**src/rtl/spi_flash_arb_pkg.sv**
```systemverilog
// Shared types and constants for the SPI flash read arbiter.
package spi_flash_arb_pkg;

  localparam int ADDR_W = 24;
  localparam int DATA_W = 8;

  // Requester port indices; also the encoding of the grant/last_grant bits.
  localparam bit PORT_CPU = 1'b0;
  localparam bit PORT_DMA = 1'b1;

  // Watchdog limit in cycles from engine start to engine done.
  localparam int TIMEOUT_DEF = 4096;
  // Byte handed back to the requester when the engine never answers.
  localparam logic [DATA_W-1:0] FILL_BYTE_DEF = 8'hFF;

  typedef enum logic [1:0] {
    IDLE      = 2'd0,
    START     = 2'd1,
    WAIT_DONE = 2'd2,
    ACK       = 2'd3
  } arb_state_t;

endpackage

```
**src/rtl/rr_arbiter_2.sv**
```systemverilog
// Two-request round-robin arbiter. The grant is combinational from the
// request vector and the remembered last grant; the owner pulses update
// once a transaction has been served so fairness advances per completion,
// not per request.
module rr_arbiter_2
  import spi_flash_arb_pkg::*;
(
  input  logic       clk,
  input  logic       rst_n,
  input  logic [1:0] req,
  input  logic       update,
  input  logic       upd_port,
  output logic       gnt_valid,
  output logic       gnt_port
);

  logic last_grant;

  // Remember who was served last; reset favours the CPU on the first tie.
  always_ff @(posedge clk or negedge rst_n) begin
    if (!rst_n) begin
      last_grant <= PORT_DMA;
    end else if (update) begin
      last_grant <= upd_port;
    end
  end

  // Single request wins outright; on a tie the port not served last wins.
  always_comb begin
    gnt_valid = |req;
    gnt_port  = PORT_CPU;
    if (req == 2'b11) begin
      gnt_port = ~last_grant;
    end else if (req[1]) begin
      gnt_port = PORT_DMA;
    end
  end

endmodule

```
**src/rtl/spi_flash_arbiter.sv**
```systemverilog
// Shares the SPI flash byte-read engine between the 6809 CPU read path
// and the boot/shadow-copy DMA, one byte transaction at a time.
//
// state     | meaning
// ----------+----------------------------------------------------------
// IDLE      | no transaction; arbitrate and latch the winner's address
// START     | wait for the engine to go idle, then pulse o_ENG_START
// WAIT_DONE | wait for i_ENG_DONE or the watchdog to expire
// ACK       | one-cycle ACK to the granted port, advance round-robin
module spi_flash_arbiter
  import spi_flash_arb_pkg::*;
#(
  parameter int                TIMEOUT   = TIMEOUT_DEF,
  parameter logic [DATA_W-1:0] FILL_BYTE = FILL_BYTE_DEF
) (
  input  logic              clk,
  input  logic              i_RESET_N,
  input  logic              i_CPU_REQ,
  input  logic [ADDR_W-1:0] i_CPU_ADDR,
  output logic [DATA_W-1:0] o_CPU_DATA,
  output logic              o_CPU_ACK,
  output logic              o_CPU_READY,
  input  logic              i_DMA_REQ,
  input  logic [ADDR_W-1:0] i_DMA_ADDR,
  output logic [DATA_W-1:0] o_DMA_DATA,
  output logic              o_DMA_ACK,
  output logic              o_ENG_START,
  output logic [ADDR_W-1:0] o_ENG_ADDR,
  input  logic              i_ENG_BUSY,
  input  logic              i_ENG_DONE,
  input  logic [DATA_W-1:0] i_ENG_DATA,
  output logic              o_TIMEOUT
);

  localparam int               CNT_W    = $clog2(TIMEOUT);
  localparam logic [CNT_W-1:0] CNT_LAST = CNT_W'(TIMEOUT - 1);

  arb_state_t        state, state_nxt;
  logic              gnt_valid, gnt_port;
  logic              grant_port;
  logic              cpu_served;
  logic [CNT_W-1:0]  wd_cnt;
  logic              grant_load, start_fire, done_take, tmo_take, arb_update;
  logic [DATA_W-1:0] rd_byte;

  rr_arbiter_2 u_rr (
    .clk       (clk),
    .rst_n     (i_RESET_N),
    .req       ({i_DMA_REQ, i_CPU_REQ}),
    .update    (arb_update),
    .upd_port  (grant_port),
    .gnt_valid (gnt_valid),
    .gnt_port  (gnt_port)
  );

  // The CPU is held in wait states from its request until its own ACK.
  assign o_CPU_READY = ~(i_CPU_REQ & ~cpu_served);

  // A real engine byte always beats the watchdog in the same cycle.
  assign rd_byte = done_take ? i_ENG_DATA : FILL_BYTE;

  // State register.
  always_ff @(posedge clk or negedge i_RESET_N) begin
    if (!i_RESET_N) begin
      state <= IDLE;
    end else begin
      state <= state_nxt;
    end
  end

  // Next-state decode and single-cycle control strobes.
  always_comb begin
    state_nxt  = state;
    grant_load = 1'b0;
    start_fire = 1'b0;
    done_take  = 1'b0;
    tmo_take   = 1'b0;
    arb_update = 1'b0;
    case (state)
      IDLE: begin
        if (gnt_valid) begin
          grant_load = 1'b1;
          state_nxt  = START;
        end
      end
      START: begin
        if (!i_ENG_BUSY) begin
          start_fire = 1'b1;
          state_nxt  = WAIT_DONE;
        end
      end
      WAIT_DONE: begin
        if (i_ENG_DONE) begin
          done_take = 1'b1;
          state_nxt = ACK;
        end else if (wd_cnt == CNT_LAST) begin
          tmo_take  = 1'b1;
          state_nxt = ACK;
        end
      end
      ACK: begin
        arb_update = 1'b1;
        state_nxt  = IDLE;
      end
      default: state_nxt = IDLE;
    endcase
  end

  // Grant/address latch, engine start pulse, return data and ACK pulses.
  always_ff @(posedge clk or negedge i_RESET_N) begin
    if (!i_RESET_N) begin
      grant_port  <= PORT_CPU;
      o_ENG_ADDR  <= '0;
      o_ENG_START <= 1'b0;
      o_CPU_DATA  <= '0;
      o_DMA_DATA  <= '0;
      o_CPU_ACK   <= 1'b0;
      o_DMA_ACK   <= 1'b0;
      o_TIMEOUT   <= 1'b0;
    end else begin
      o_ENG_START <= start_fire;
      o_CPU_ACK   <= (done_take | tmo_take) & (grant_port == PORT_CPU);
      o_DMA_ACK   <= (done_take | tmo_take) & (grant_port == PORT_DMA);
      if (grant_load) begin
        grant_port <= gnt_port;
        o_ENG_ADDR <= (gnt_port == PORT_DMA) ? i_DMA_ADDR : i_CPU_ADDR;
      end
      if (done_take | tmo_take) begin
        if (grant_port == PORT_CPU) begin
          o_CPU_DATA <= rd_byte;
        end else begin
          o_DMA_DATA <= rd_byte;
        end
      end
      if (tmo_take) begin
        o_TIMEOUT <= 1'b1;
      end
    end
  end

  // Watchdog: holds at zero through the start-pulse cycle so the limit
  // counts whole cycles after the start, then saturates.
  always_ff @(posedge clk or negedge i_RESET_N) begin
    if (!i_RESET_N) begin
      wd_cnt <= '0;
    end else if (start_fire) begin
      wd_cnt <= '0;
    end else if (state == WAIT_DONE && !o_ENG_START && wd_cnt != '1) begin
      wd_cnt <= wd_cnt + 1'b1;
    end
  end

  // Remember that the current CPU request has been answered until it drops.
  always_ff @(posedge clk or negedge i_RESET_N) begin
    if (!i_RESET_N) begin
      cpu_served <= 1'b0;
    end else if ((done_take | tmo_take) && grant_port == PORT_CPU) begin
      cpu_served <= 1'b1;
    end else if (!i_CPU_REQ) begin
      cpu_served <= 1'b0;
    end
  end

endmodule
```
**config.mk**
```make
export PLATFORM = ihp-sg13g2
export DESIGN_NAME = spi_flash_arbiter
export DESIGN_NICKNAME = d
export VERILOG_FILES = /design/src/rtl/spi_flash_arb_pkg.sv /design/src/rtl/rr_arbiter_2.sv /design/src/rtl/spi_flash_arbiter.sv
export SDC_FILE = /design/constraint.sdc
export NUM_CORES = 1
export LEC_CHECK = 0
export ABC_AREA = 1
export BUFFER_PORTS_ARGS = -buffer_cell sg13g2_buf_4
export CORE_MARGIN = 17
export CORE_UTILIZATION = 47
export CTS_BUF_LIST = sg13g2_buf_8
export CTS_CLUSTER_DIAMETER = 150
export CTS_CLUSTER_SIZE = 8
export DETAILED_ROUTE_END_ITERATION = 12
export GPL_TIMING_DRIVEN = 0
export PLACE_DENSITY = 0.79
export SETUP_SLACK_MARGIN = 0.4
export SLEW_MARGIN = 20
export SYNTH_ARGS = -nofsm -noshare
export SYNTH_HDL_FRONTEND = slang
export SYNTH_SLANG_ARGS = --single-unit
```
**constraint.sdc**
```tcl
create_clock -name clk -period 1.1 [get_ports clk]
set_input_delay 0 -clock clk [delete_from_list [all_inputs] [get_ports clk]]
set_output_delay 0 -clock clk [all_outputs]
set_load 0.03 [all_outputs]
```
**ihp-sg13g2_excerpts/config.mk**
```make
# Excerpt of ihp-sg13g2/config.mk
# A value set with ?= is a default, which the design's own settings replace.
export DONT_USE_CELLS += \
sg13g2_lgcp_1 \
sg13g2_sighold \
sg13g2_slgcp_1 \
sg13g2_dfrbp_2
export CORE_MARGIN ?= 17.5
export PLACE_DENSITY ?= 0.65
export MIN_ROUTING_LAYER    ?= Metal2
export MAX_ROUTING_LAYER    ?= Metal5
```
**ihp-sg13g2_excerpts/tech.lef**
```lef
# Excerpt of ihp-sg13g2/lef/sg13g2_tech.lef
LAYER Metal2
  TYPE ROUTING ;
  DIRECTION VERTICAL ;
  PITCH 0.48 ;
  WIDTH 0.20 ;
END Metal2
LAYER Metal3
  TYPE ROUTING ;
  DIRECTION HORIZONTAL ;
  PITCH 0.42 ;
  WIDTH 0.20 ;
END Metal3
LAYER Metal4
  TYPE ROUTING ;
  DIRECTION VERTICAL ;
  PITCH 0.48 ;
  WIDTH 0.20 ;
END Metal4
LAYER Metal5
  TYPE ROUTING ;
  DIRECTION HORIZONTAL ;
  PITCH 0.42 ;
  WIDTH 0.20 ;
END Metal5
# Excerpt of ihp-sg13g2/lef/sg13g2_stdcell.lef
SITE CoreSite
  CLASS CORE ;
  SIZE 0.48 BY 3.78 ;
END CoreSite
```
**ihp-sg13g2_excerpts/setRC.tcl**
```tcl
# Excerpt of ihp-sg13g2/setRC.tcl
# kohm/um and pF/um, for estimates until the routed wires are extracted.
set_layer_rc -layer Metal2 -resistance 2.53519E-03 -capacitance 1.69121E-04
set_layer_rc -layer Metal3 -resistance 1.54329E-03 -capacitance 1.82832E-04
set_layer_rc -layer Metal4 -resistance 6.31424E-04 -capacitance 1.66454E-04
set_layer_rc -layer Metal5 -resistance 6.84051E-04 -capacitance 8.57431E-05
set_wire_rc -signal -resistance 2.07259E-03 -capacitance 1.73072E-04
set_wire_rc -clock -resistance 2.48603E-03 -capacitance 1.44812E-04
```
**ihp-sg13g2_excerpts/cells.lib**
```liberty
/* Parts of the Liberty data used for synthesis and timing (excerpt, values as in the source). It
   holds, for a selection of cell families, the type with the most total area after synthesis of the
   first run. It also covers part of the worst setup path after synthesis of the first run. Some of
   that path's arcs have their delay table, in full. Further tables are examples, with their first
   few index points only. Other cells, attributes and tables are omitted. */
/* ihp-sg13g2/lib/sg13g2_stdcell_typ_1p20V_25C.lib */
library (sg13g2_stdcell_typ_1p20V_25C) {
  delay_model : table_lookup;
  capacitive_load_unit (1,pf);
  leakage_power_unit : "1pW";
  time_unit : "1ns";
  voltage_unit : "1V";
  nom_temperature : 25;
  nom_voltage : 1.2;
  operating_conditions (sg13g2_stdcell_typ_1p20V_25C) {
    process : 1;
    temperature : 25;
    voltage : 1.2;
  }
  lu_table_template (TIMING_DELAY_7x7ds1) {
    variable_1 : input_net_transition;
    variable_2 : total_output_net_capacitance;
  }
  power_lut_template (passive_POWER_7x1ds1) {
    variable_1 : input_transition_time;
  }
  cell (sg13g2_dfrbpq_1) {
    area : 48.9888;
    cell_leakage_power : 510.516;
    pin (Q) {
      direction : "output";
      function : "IQ";
      timing () {
        related_pin : "CLK";
        timing_sense : non_unate;
        timing_type : rising_edge;
        cell_rise (TIMING_DELAY_7x7ds1) {
          index_1 ("0.0186, 0.0966, 0.174, 0.3294, 0.6408, 1.263, 2.5074");
          index_2 ("0.001, 0.0234, 0.039, 0.0648, 0.108, 0.18, 0.3");
          values ( \
            "0.156312, 0.221556, 0.264872, 0.336742, 0.456284, 0.655461, 0.98727", \
            "0.193883, 0.259702, 0.303134, 0.374646, 0.494267, 0.693571, 1.02603", \
            "0.219552, 0.28525, 0.328671, 0.400172, 0.519756, 0.718981, 1.05283", \
            "0.258003, 0.323679, 0.367198, 0.438686, 0.558207, 0.75734, 1.0894", \
            "0.313349, 0.378983, 0.422406, 0.494019, 0.613563, 0.812697, 1.14462", \
            "0.389671, 0.455303, 0.498808, 0.570266, 0.689911, 0.889149, 1.22102", \
            "0.492522, 0.55849, 0.601935, 0.673454, 0.793027, 0.992345, 1.32417" \
          );
        }
      }
    }
    pin (CLK) {
      direction : "input";
      capacitance : 0.00276968;
      internal_power () {
        rise_power (passive_POWER_7x1ds1) {
          index_1 ("0.0186, 0.0966, 0.174");
          values ( \
            "0.0110468, 0.0106605, 0.0106869" \
          );
        }
      }
    }
    pin (D) {
      direction : "input";
      capacitance : 0.00141962;
    }
    pin (RESET_B) {
      direction : "input";
      capacitance : 0.00508666;
    }
    ff (IQ,IQN) {
      clear : "RESET_B'";
      clocked_on : "CLK";
      next_state : "D";
    }
  }
  cell (sg13g2_nand2_1) {
    area : 7.2576;
    cell_leakage_power : 81.2456;
    pin (Y) {
      direction : "output";
      function : "!(A*B)";
      timing () {
        related_pin : "A";
        timing_sense : negative_unate;
        timing_type : combinational;
        cell_fall (TIMING_DELAY_7x7ds1) {
          index_1 ("0.0186, 0.0966, 0.174, 0.3294, 0.6408, 1.263, 2.5074");
          index_2 ("0.001, 0.0234, 0.039, 0.0648, 0.108, 0.18, 0.3");
          values ( \
            "0.0301493, 0.124142, 0.187883, 0.29313, 0.469409, 0.762919, 1.25192", \
            "0.0529312, 0.165599, 0.230177, 0.335584, 0.511926, 0.805905, 1.2946", \
            "0.0657727, 0.201198, 0.27019, 0.377409, 0.55381, 0.84744, 1.33675", \
            "0.083334, 0.257155, 0.338092, 0.455491, 0.636576, 0.930417, 1.41947", \
            "0.108238, 0.339725, 0.442995, 0.58445, 0.789091, 1.09727, 1.58804", \
            "0.142924, 0.458353, 0.594399, 0.778627, 1.03151, 1.38982, 1.91688", \
            "0.191579, 0.617376, 0.80621, 1.05328, 1.38733, 1.84044, 2.47157" \
          );
        }
      }
    }
    pin (A) {
      direction : "input";
      capacitance : 0.00288593;
    }
    pin (B) {
      direction : "input";
      capacitance : 0.00297812;
    }
  }
  cell (sg13g2_nor2b_2) {
    area : 12.7008;
    pin (Y) {
      direction : "output";
      function : "!(A+!B_N)";
      timing () {
        related_pin : "A";
        timing_sense : negative_unate;
        timing_type : combinational;
        cell_rise (TIMING_DELAY_7x7ds1) {
          index_1 ("0.0186, 0.0966, 0.174, 0.3294, 0.6408, 1.263, 2.5074");
          index_2 ("0.001, 0.0468, 0.078, 0.1296, 0.216, 0.36, 0.6");
          values ( \
            "0.0307219, 0.166918, 0.257092, 0.405377, 0.653767, 1.06762, 1.75655", \
            "0.0513053, 0.202243, 0.292557, 0.441398, 0.690123, 1.10406, 1.79484", \
            "0.0617032, 0.235822, 0.327424, 0.476224, 0.724669, 1.13937, 1.82792", \
            "0.0761514, 0.293664, 0.394833, 0.548381, 0.797729, 1.21153, 1.90119", \
            "0.0947806, 0.380969, 0.505954, 0.681406, 0.944173, 1.36145, 2.05083", \
            "0.118572, 0.500238, 0.662401, 0.883606, 1.19224, 1.64553, 2.34493", \
            "0.148311, 0.654464, 0.874507, 1.16672, 1.56439, 2.11179, 2.89584" \
          );
        }
      }
    }
    pin (A) {
      direction : "input";
      capacitance : 0.00567165;
    }
    pin (B_N) {
      direction : "input";
      capacitance : 0.00268047;
    }
  }
  cell (sg13g2_o21ai_1) {
    area : 9.072;
    cell_leakage_power : 126.64;
    pin (Y) {
      direction : "output";
      function : "!((A1+A2)*B1)";
    }
    pin (A1) {
      direction : "input";
      capacitance : 0.00337155;
    }
    pin (A2) {
      direction : "input";
      capacitance : 0.0033406;
    }
    pin (B1) {
      direction : "input";
      capacitance : 0.00320963;
    }
  }
}
```
After elaboration in Yosys (flattened, before gate mapping). Cells that the tools add are included.

Add/sub/neg operators: 1. Bitwise operators: 8. Reduce and logical (&&, ||, !) cells: 10. Muxes and demuxes: 23. Equality and inequality tests: 10.

Operators by type and width (count): 12-bit two-way mux (2); 24-bit two-way mux (1); 1-bit two-way mux (14); 12-bit by 1-bit adder with 12-bit output, second input constant (1); 12-bit equality test, second input constant (1); 12-bit inequality test, second input constant (1); 2-bit two-way mux (4); 8-bit two-way mux (1); 2-bit one-hot mux with 4 select lines (1); 2-bit equality test, second input constant (3); 2-bit inequality test, second input constant (2); 1-bit inverter (4); 2-bit AND reduction (2); 1-bit bitwise AND (3); 1-bit logical AND (3); 3-bit inequality test, second input constant (1); 3-bit AND reduction (1); 2-bit by 1-bit equality test with 1-bit output, second input constant (1); 2-bit logical NOT (1); 2-bit by 1-bit inequality test with 1-bit output, second input constant (1); 2-bit nonzero test (1); 2-bit OR reduction (1); 1-bit logical NOT (1); 1-bit OR (1).

Bits in registers: 61. Logic and storage cells: 64.

Depth between registers and ports, before layout. Gate-level depths: netlist of the first run.

Depth after elaboration: 7. Depth in mapped cells: 10.

Cells and area by module. Synthesis of the first run repeated with hierarchy kept, for this count alone.

Cells, all modules: 340. Area total of the unflattened synthesis: 5327.1 µm².

Modules (own cells, without submodules): spi_flash_arbiter (times used 1, area each 5194.6 µm², cells an instance 330, seq. area each 2939.3 µm²); rr_arbiter_2 (times used 1, area each 132.5 µm², cells an instance 10, seq. area each 49.0 µm²).

Least setup slack after synthesis of the first run. OpenSTA, ideal clock, no wires.

Kind: reg2reg. Start: reg wd_cnt[0]. End: reg o_CPU_DATA[0]. Arrival: 0.989 ns. Data required time: 0.980 ns. Slack: -0.009 ns. Cell stages (with the launch flop): 10. Library setup time: 0.120 ns. Period minus slack after synthesis: 1.109 ns. Buffers on the path: 0. Cells stage by stage: dfrbpq_1 > nand2_2 > nor2b_2 > nand3_1 > nor3_2 > nand3_1 > nand2_2 > nand2_2 > nand2_1 > nand2_1.

Cells in the longest elaborated chain, start to end: 6.

RTL lines: start: declaration (RTL line spi_flash_arbiter.sv:42) `logic [CNT_W-1:0] wd_cnt;`; start signal: assignment (RTL line spi_flash_arbiter.sv:149) `wd_cnt <= wd_cnt + 1'b1;`; 12-bit equality test (RTL line spi_flash_arbiter.sv:96) `end else if (wd_cnt == CNT_LAST) begin`; 1-bit two-way mux (RTL line spi_flash_arbiter.sv:96); 1-bit two-way mux (RTL line spi_flash_arbiter.sv:93) `if (i_ENG_DONE) begin`; 1-bit two-way mux (RTL line spi_flash_arbiter.sv:79) `case (state)`; 1-bit OR (RTL line spi_flash_arbiter.sv:128) `if (done_take | tmo_take) begin`; 2-bit AND reduction (no line); end signal: assignment (RTL line spi_flash_arbiter.sv:130) `o_CPU_DATA <= rd_byte;`; end: declaration (RTL line spi_flash_arbiter.sv:20) `output logic [DATA_W-1:0] o_CPU_DATA,`.

No other way between the ends. A chain may end at the register's enable or synchronous reset.

Final worst setup path of the first run.
Start: reg wd_cnt[0]. End: reg wd_cnt[10].

Cells in the longest elaborated chain, start to end: 3.

RTL lines: 12-bit by 1-bit adder with 12-bit output or 12-bit inequality test (tied branches) (RTL line spi_flash_arbiter.sv:149, spi_flash_arbiter.sv:148); 12-bit two-way mux or 1-bit logical AND (tied branches) (RTL line spi_flash_arbiter.sv:148) `end else if (state == WAIT_DONE && !o_ENG_START && wd_cnt != '1) begin`; 12-bit two-way mux or 2-bit nonzero test (tied branches).

Parallel ways exist; a longest one is shown, timed or not. The select of a mux whose other input is x is not followed.

Cells and area after synthesis of the first run, for the excerpt's cell types.
Cells by type: dfrbpq_1 (count 61, area of all instances 2988.3 µm²); o21ai_1 (count 58, area of all instances 526.2 µm²); nand2_1 (count 51, area of all instances 370.1 µm²); nor2b_2 (count 1, area of all instances 12.7 µm²); other types (14) (count 162, area of all instances 1337.2 µm²); all cells (count 333, area of all instances 5234.5 µm²).

Cell delays on the worst setup path before layout of the first run. OpenSTA, ideal clock, no wires.

Kind: reg2reg. Clock arrival at the launching flip-flop: 0.0000 ns.

Arcs: dfrbpq_1 (timing arc CLK->Q, edge in and out rise->rise, slew at the input 0.0000 ns, fanout 3, load capacitance 0.0116 pF, arc delay 0.1780 ns, output arrival 0.1780 ns); nand2_2 (timing arc A->Y, edge in and out rise->fall, slew at the input 0.0577 ns, fanout 3, load capacitance 0.0119 pF, arc delay 0.0646 ns, output arrival 0.2426 ns); nor2b_2 (timing arc A->Y, edge in and out fall->rise, slew at the input 0.0535 ns, fanout 3, load capacitance 0.0088 pF, arc delay 0.0641 ns, output arrival 0.3067 ns); nand3_1 (timing arc A->Y, edge in and out rise->fall, slew at the input 0.0598 ns, fanout 3, load capacitance 0.0114 pF, arc delay 0.1233 ns, output arrival 0.4300 ns); nor3_2 (timing arc C->Y, edge in and out fall->rise, slew at the input 0.1206 ns, fanout 3, load capacitance 0.0088 pF, arc delay 0.1110 ns, output arrival 0.5410 ns); nand3_1 (timing arc A->Y, edge in and out rise->fall, slew at the input 0.1050 ns, fanout 2, load capacitance 0.0084 pF, arc delay 0.1207 ns, output arrival 0.6617 ns); nand2_2 (timing arc A->Y, edge in and out fall->rise, slew at the input 0.1044 ns, fanout 9, load capacitance 0.0376 pF, arc delay 0.1140 ns, output arrival 0.7757 ns); nand2_2 (timing arc A->Y, edge in and out rise->fall, slew at the input 0.0968 ns, fanout 10, load capacitance 0.0287 pF, arc delay 0.1220 ns, output arrival 0.8978 ns); nand2_1 (timing arc A->Y, edge in and out fall->rise, slew at the input 0.1042 ns, fanout 1, load capacitance 0.0029 pF, arc delay 0.0523 ns, output arrival 0.9501 ns); nand2_1 (timing arc A->Y, edge in and out rise->fall, slew at the input 0.0430 ns, fanout 1, load capacitance 0.0014 pF, arc delay 0.0392 ns, output arrival 0.9893 ns).

Arrival: 0.9893 ns. Data required time: 0.9801 ns. Slack: -0.0092 ns.

==> results by group, run 1 <==
Synthesis
  – Area fraction of the dominant cell type after synthesis: 0.571
  – Synth Area per Inst: 15.7 um2
  – Main synth FF type: dfrbpq_1
  – Largest cells by area after synthesis: dfrbpq_1 (57%), o21ai_1 (10%), nand2_1 (7.1%)
  – Seq cells post-synth: 61
  – Area leader, netlist: dfrbpq_1
  – Cells after synthesis: 333
  – Yosys warning count: 1
  – Seq/Total Area, Yosys: 0.571
  – Most frequent cells after synthesis: dfrbpq_1 (61), o21ai_1 (58), nand2_1 (51)
  – Count leader, synth: dfrbpq_1
  – Syn nets: 395
  – Post-synth cell types: 18
  – Synthesized area: 5230 um2

Worst setup path
  – RR Startpoint: wd_cnt[0]$_DFFE_PN0P_
  – Reg2reg path depth: 14
  – Crit path kind: register to register
  – Critical path cell sequence: nand2_2 > nor2b_2 > buf_1 > buf_1 > buf_1 > buf_1 > buf_2 > buf_8 > inv_8 > nor2_2 > nand4_1 > nor2b_1 > nand3_1 > a21oi_1
  – Worst R2R Setup Slack: -540 ps
  – Crit end category: register
  – Max FO, Critical Path: 3
  – Critical Path RT: 1190 ps
  – Buffers and inverters on the worst path: 7
  – Most frequent CP cell: buf_1
  – CP max stage delay: 210 ps
  – Setup crit start kind: register
  – CP top delay family: simple AND/OR/NAND/NOR gates
  – R2r endpoint: wd_cnt[10]$_DFFE_PN0P_
  – Worst path slowest cell: dfrbpq_2
  – Critical Path AT: 1720 ps

Global route
  – GR Util Metal4: 0.0155
  – Antenna violations before repair: 0
  – Largest net degree at the start of global routing: 17
  – Overflow after GRT: 0
  – Gr busiest metal: Metal2
  – Vias in the first global route: 3561
  – GR Util Metal3: 0.165
  – First-pass GRT wire length: 28500 um
  – Global-route usage over all layers: 0.136
  – Metal2 Resource Use GR: 0.395

Floorplanning
  – Die Wd: 140 um
  – Io pins: 107
  – Core footprint: 10700 um2
  – Initial Util: 0.488
  – Die area: 19500 um2
  – Die Y: 140 um
  – Row count: 27
  – Well tap count: 0

Power
  – Psw: 3.82 mW
  – Worst vdd ir: 18.6 mV
  – Comb power frac: 0.427
  – Total power: 11.7 mW
  – Flop pwr share: 0.400
  – Clock power frac: 0.173
  – PwrDens: 1200 nW/um2
  – Switch share: 0.327
  – P_leak: 206 nW
  – Internal: 7.84 mW

STA
  – Clk_skew: 8.26 ps
  – Post-route worst setup slack: -537 ps
  – Max-fanout violation count: 1
  – Least-Margin Pin Slew: 290 ps
  – RSZ-0062 raised after global routing: true
  – Worst slew margin: 0.884
  – # setup viols final: 34
  – Final Hold Fails: 0
  – Final min period: 1640 ps
  – Crit share post-route: 1.49
  – Post-route setup TNS: -13240 ps
  – Fmax: 611 MHz
  – Max-slew violations: 0

Clock tree
  – Clk root buf: buf_8
  – Clock Tree Buf Depth: 2
  – CTS tree: built
  – Worst-path clk slew: 40 ps
  – Clock Latency Late Sink: 230 ps
  – Clock buffer count from CTS: 17
  – Sink Count: 61
  – H-tree depth: 4

Layout
  – Cell area after layout: 9680 um2
  – Register area: 3000 um2
  – Share of cells above drive strength 1: 0.391
  – Area grow syn2layout: 85.0%
  – Multi-input logic area: 2120 um2
  – Final net count: 648
  – ANT cells: 0
  – Layout Cells excl Fill: 599
  – Filler Cell Count: 243

Min path
  – HP Class: input pin to register
  – Hold Path Sink: o_ENG_ADDR[7]$_DFFE_PN0P_
  – HP Start: i_CPU_ADDR[7]
  – Worst hold stages: 3

Placed design
  – Dpl hpwl: 9890 um
  – RePlAce Congestion: 0.501
  – Area after DPL: 7130 um2
  – DP Cell Count: 467
  – PortBufs: 106
  – DP Worst Slack: -490 ps

Drt
  – Routed via count: 4100
  – Final WL: 23200 um
  – Vias per std cell: 6.84
  – Number of detailed-route iterations in the first pass: 5
  – Post-DR wirelength/cell: 38.7 um
  – Drt drc: 0
  – Routed Antenna Nets: 0
  – Initial DRC count: 715

Outcome
  – Status: complete, but fails checks
  – Violated checks: max-fanout violations, negative setup slack

Job
  – Max-cap violations: 0
## how the worst max path moves through the flow
stage	end	from	cells after the start	slack (ps)
2_1_floorplan	o_CPU_DATA[0]$_DFFE_PN0P_	wd_cnt[1]$_DFFE_PN0P_	9	-3
6_report	wd_cnt[10]$_DFFE_PN0P_	wd_cnt[0]$_DFFE_PN0P_	14	-540
5_1_grt	o_TIMEOUT$_DFFE_PN0P_	wd_cnt[0]$_DFFE_PN0P_	15	-620
4_1_cts	o_TIMEOUT$_DFFE_PN0P_	wd_cnt[0]$_DFFE_PN0P_	14	-270
3_3_place_gp	o_CPU_DATA[7]$_DFFE_PN0P_	wd_cnt[1]$_DFFE_PN0P_	9	-230
3_5_place_dp	o_CPU_DATA[2]$_DFFE_PN0P_	wd_cnt[1]$_DFFE_PN0P_	11	-490
## cells by family (layout without fill, tap and decap cells)
logic type	after synthesis	in the layout	share of synthesized area
flops	61	61	0.571
compound gates	66	66	0.115
simple gates	170	170	0.264
buf+inv	36	302	0.0492
## registers in the layout, summed over array words and instances (netlist names)
register         cells
cpu_served           1
grant_port           1
o_CPU_ACK            1
o_CPU_DATA           8
o_DMA_ACK            1
o_DMA_DATA           8
o_ENG_ADDR          24
o_ENG_START          1
o_TIMEOUT            1
state                2
u_rr.last_grant      1
wd_cnt              12
## what timing repair did
action	CTS	global route
setup endpoints to repair	59	76
pin swaps	27	23
cloned	0	0
gates resized for setup	104	39
hold endpoints to repair	26	1
hold buffers	34	1
setup buffers	39	26
## power by group through the flow
stage,sequential [mW],combinational [mW],clock [mW]
finish,4.67,4.97,2.02
global route,4.71,5.17,2.11
CTS,4.55,4.29,1.86
detailed placement,4.54,3.30,0
global placement,4.52,3.14,0
floorplan,5.14,1.21,0
## worst reg2reg max path, stage delays in order, from the launching register on
cell and delay (ps):
dfrbpq_2 210, nand2_2 70, nor2b_2 80, buf_1 100
buf_1 70, buf_1 80, buf_1 70, buf_2 80
buf_8 80, inv_8 30, nor2_2 60, nand4_1 140
nor2b_1 110, nand3_1 170, a21oi_1 150
## metal layers
layer | routed length (um) | share of wire
Metal2 | 11500 | 0.50
Metal3 | 7870 | 0.34
Metal4 | 3710 | 0.16
Metal5 | 89 | 0.0038
## cell type report
type,count,share of cell area
inverters,21,0.0169
clock buffers,17,0.0414
flip-flops and latches,61,0.310
clock inverters,15,0.00843
plain buffers,15,0.0482
repair buffers,234,0.356
multi-input cells,236,0.219
## per-stage QoR
| step | hold WS [ps] | util |
|---|---|---|
| after floorplan | 81.8 | - |
| final | 7.68 | 0.902 |
| after global placement | 196 | 0.646 |
| after CTS | 0.0181 | 0.863 |
| after global routing | 7.86 | 0.902 |
| after detailed placement | 194 | 0.665 |
## layout by cell type, fill, tap and decap left out
master           n
buf_4          108
nor3_2           3
inv_4            1
a21oi_2          1
inv_2            3
buf_2           17
nand2b_1        33
inv_1           29
nor2b_2          2
dlygate4sd3_1   35
a221oi_1         1
nand3_1         26
nand2_2         26
buf_16          17
nor2_2           9
dfrbpq_2         7
a21oi_1          6
buf_1           52
o21ai_1         58
nand2_1         30
dfrbpq_1        54
buf_8           37
nor2b_1          1
inv_8            3
nand4_1          1
nor2_1          39
No activity file was read; power rests on OpenSTA's default activity.
==> inputs of run 2 (changes only) <==
--- a/config.mk
+++ b/config.mk
@@ -7,12 +7,14 @@
 export LEC_CHECK = 0
 export ABC_AREA = 1
 export BUFFER_PORTS_ARGS = -buffer_cell sg13g2_buf_4
+export CORE_ASPECT_RATIO = 1.25
 export CORE_MARGIN = 17
 export CORE_UTILIZATION = 47
 export CTS_BUF_LIST = sg13g2_buf_8
 export CTS_CLUSTER_DIAMETER = 150
 export CTS_CLUSTER_SIZE = 8
 export DETAILED_ROUTE_END_ITERATION = 12
+export GPL_ROUTABILITY_DRIVEN = 0
 export GPL_TIMING_DRIVEN = 0
 export PLACE_DENSITY = 0.79
 export SETUP_SLACK_MARGIN = 0.4
==> constraint.sdc (replaced) <==
create_clock -name clk -period 1.34 [get_ports clk]
set_input_delay 0 -clock clk [delete_from_list [all_inputs] [get_ports clk]]
set_output_delay 0 -clock clk [all_outputs]
set_load 0.03 [all_outputs]
==> run 2 against run 1 <==
Effect of this change:
- the run still ends with max-fanout violations, negative setup slack unresolved
- die area grew 0.23%
- clock-buffer cell count did not move
- hold slack got worse by 0.81 ps
- combinational power shrank 19%
- final cell count shrank 4.0%
- critical path type unchanged
- critical endpoint is now o_TIMEOUT$_DFFE_PN0P_
- largest cell class unchanged
==> results by group, run 2 (same netlist as run 1, synthesis figures left out) <==
Outcome
  – Status: complete, but fails checks (unchanged)
  – Violated checks: max-fanout violations, negative setup slack (unchanged)

Drt
  – Metal3 WL post-DR: 7430 um (was 7870 um)
  – Routed Antenna Nets: 0 (unchanged)
  – Routed via count: 3789 (was 4100)
  – Drt drc: 0 (unchanged)
  – Post-DR wirelength/cell: 36.8 um (was 38.7 um)
  – Number of detailed-route iterations in the first pass: 4 (was 5)
  – Initial DRC count: 532 (was 715)
  – Wl on Metal2: 11200 um (was 11500 um)
  – Metal4 wire length: 2520 um (was 3710 um)
  – Vias per std cell: 6.59 (was 6.84)
  – Final WL: 21100 um (was 23200 um)

Worst setup path
  – RR Startpoint: state[1]$_DFFE_PN0P_ (was wd_cnt[0]$_DFFE_PN0P_)
  – Reg2reg path depth: 14 (unchanged)
  – Crit end category: register (unchanged)
  – Critical Path AT: 1670 ps (was 1720 ps)
  – R2r endpoint: o_TIMEOUT$_DFFE_PN0P_ (was wd_cnt[10]$_DFFE_PN0P_)
  – Worst R2R Setup Slack: -220 ps (was -540 ps)
  – Crit path kind: register to register (unchanged)
  – Worst Setup EP: o_TIMEOUT$_DFFE_PN0P_ (was wd_cnt[10]$_DFFE_PN0P_)
  – Critical Path RT: 1440 ps (was 1190 ps)
  – Setup crit start kind: register (unchanged)
  – Worst Setup SP: state[1]$_DFFE_PN0P_ (was wd_cnt[0]$_DFFE_PN0P_)
  – Max FO, Critical Path: 4 (was 3)

STA
  – Clk_skew: 5.19 ps (was 8.26 ps)
  – RSZ-0062 raised after global routing: true (unchanged)
  – Final min period: 1560 ps (was 1640 ps)
  – # setup viols final: 17 (was 34)
  – Final Hold Fails: 0 (unchanged)
  – Fmax: 640 MHz (was 611 MHz)
  – Max-fanout violation count: 1 (unchanged)
  – Least-Margin Pin Slew: 297 ps (was 290 ps)
  – Worst slew margin: 0.881 (was 0.884)
  – Crit share post-route: 1.17 (was 1.49)
  – Max-slew violations: 0 (unchanged)
  – Post-route setup TNS: -779 ps (was -13240 ps)
  – Post-route worst setup slack: -223 ps (was -537 ps)

Clock tree
  – H-tree depth: 4 (unchanged)
  – Worst-path clk slew: 30 ps (was 40 ps)
  – Clk root buf: buf_8 (unchanged)
  – Clock Latency Late Sink: 230 ps (about the same)
  – Sink Count: 61 (unchanged)
  – Clock buffer count from CTS: 17 (unchanged)
  – Clock Tree Buf Depth: 2 (unchanged)
  – CTS tree: built (unchanged)

Power
  – P_leak: 214 nW (was 206 nW)
  – Worst vdd ir: 8.25 mV (was 18.6 mV)
  – PwrDens: 1010 nW/um2 (was 1200 nW/um2)

Layout
  – Final net count: 624 (was 648)
  – Share of cells above drive strength 1: 0.390 (was 0.391)
  – Most frequent cells in the layout: buf_4 (108), o21ai_1 (58), dfrbpq_1 (54), buf_1 (42), nor2_1 (39) (was buf_4 (108), o21ai_1 (58), dfrbpq_1 (54), buf_1 (52), nor2_1 (39))
  – ANT cells: 0 (unchanged)
  – Largest regs: o_ENG_ADDR x24, wd_cnt x12 (unchanged)
  – Core Util, Final: 0.880 (was 0.902)
  – Biggest register: o_ENG_ADDR (unchanged)
  – Max FFs per register: 24 (unchanged)
  – Area grow syn2layout: 79.4% (was 85.0%)
  – Most common cell after layout, fill and taps aside: buf_4 (unchanged)

Floorplanning
  – Io pins: 107 (unchanged)
  – Die Y: 152 um (was 140 um)
  – Die Wd: 128 um (was 140 um)
  – Well tap count: 0 (unchanged)
  – Initial Util: 0.491 (was 0.488)
  – Core footprint: 10700 um2 (about the same)
  – Die area: 19500 um2 (about the same)
  – Row count: 30 (was 27)

Global route
  – Overflow after GRT: 0 (unchanged)
  – Antenna violations before repair: 0 (unchanged)
  – Global-route usage over all layers: 0.130 (was 0.136)
  – First-pass GRT wire length: 27300 um (was 28500 um)
  – Vias in the first global route: 3461 (was 3561)
  – Largest net degree at the start of global routing: 17 (unchanged)

Min path
  – HP Class: input pin to register (unchanged)
  – Worst hold stages: 3 (unchanged)

Placed design
  – Dpl hpwl: 10000 um (was 9890 um)
  – PortBufs: 106 (unchanged)

Job
  – Max-cap violations: 0 (unchanged)
==> run 2: cell count changes in the layout (fill, tap and decap cells not counted), sizes merged <==
cell / previous run / this run
dlygate4sd3: 35 / 33
buf: 231 / 209
==> run 2: power breakdown <==
| group | switching (mW) | internal, mW | total, mW |
|---|---|---|---|
| Clock | 0.664 | 0.957 | 1.62 |
| Combinational | 2.02 | 2.03 | 4.05 |
| Sequential | 0.380 | 3.45 | 3.83 |
==> run 2: cell type report <==
type                            count  area [um2]
Timing Repair Buffer              210        3220
Sequential cell                    61        3000
Multi-Input combinational cell    236        2120
Fill cell                         260        1280
Buffer                             15         421
Clock buffer                       17         401
Inverter                           21         142
Clock inverter                     15        81.6
==> run 2: what timing repair did <==
action	in CTS	in global routing
pin swaps	19	13
endpoints found under the setup margin	57	59
hold endpoints to repair	23	1
resized for setup	106	45
setup buffers	38	5
hold buffers	32	1
cloned	0	0
==> run 2: stage by stage <==
step	instances	power [mW]	instance area [um2]	hold slack (ps)	worst slack, ps
final	575	9.51	9390	6.87	-223
after global routing	575	9.78	9390	3.22	-305
after detailed placement	467	6.28	6980	210	-234
after CTS	569	8.56	8970	1.25	-4.09
after floorplan	333	5.05	5240	97.0	237
after global placement	439	6.14	6780	200	4.68
==> run 2: critical path, cell delays in order (launching register included) <==
cell and delay (ps):
dfrbpq_2 210, inv_1 70, nor2_1 130, inv_1 120, nor2_2 100, nand3_1 150, buf_1 110, buf_1 70
buf_1 60, buf_1 60, buf_1 70, buf_1 70, buf_2 70, buf_2 80, nand2b_1 50
==> run 2: worst min-delay path by stage <==
stage | from | to | slack (ps)
finish | i_CPU_ADDR[19] | o_ENG_ADDR[19]$_DFFE_PN0P_ | 7
global route | i_CPU_ADDR[19] | o_ENG_ADDR[19]$_DFFE_PN0P_ | 3
CTS | i_CPU_ADDR[5] | o_ENG_ADDR[5]$_DFFE_PN0P_ | 1
detailed placement | i_CPU_REQ | o_CPU_READY | 210
global placement | i_CPU_REQ | cpu_served$_DFFE_PN0P_ | 200
floorplan | i_RESET_N | cpu_served$_DFFE_PN0P_ | 100
==> run 2: metal layers <==
metal   GRT usage  share of wire  vias up
Metal1          -              -     1608
Metal5          0         0.0017        -
Metal3      0.159           0.35      338
Metal2      0.375           0.53     1840
Metal4    0.00599           0.12        3
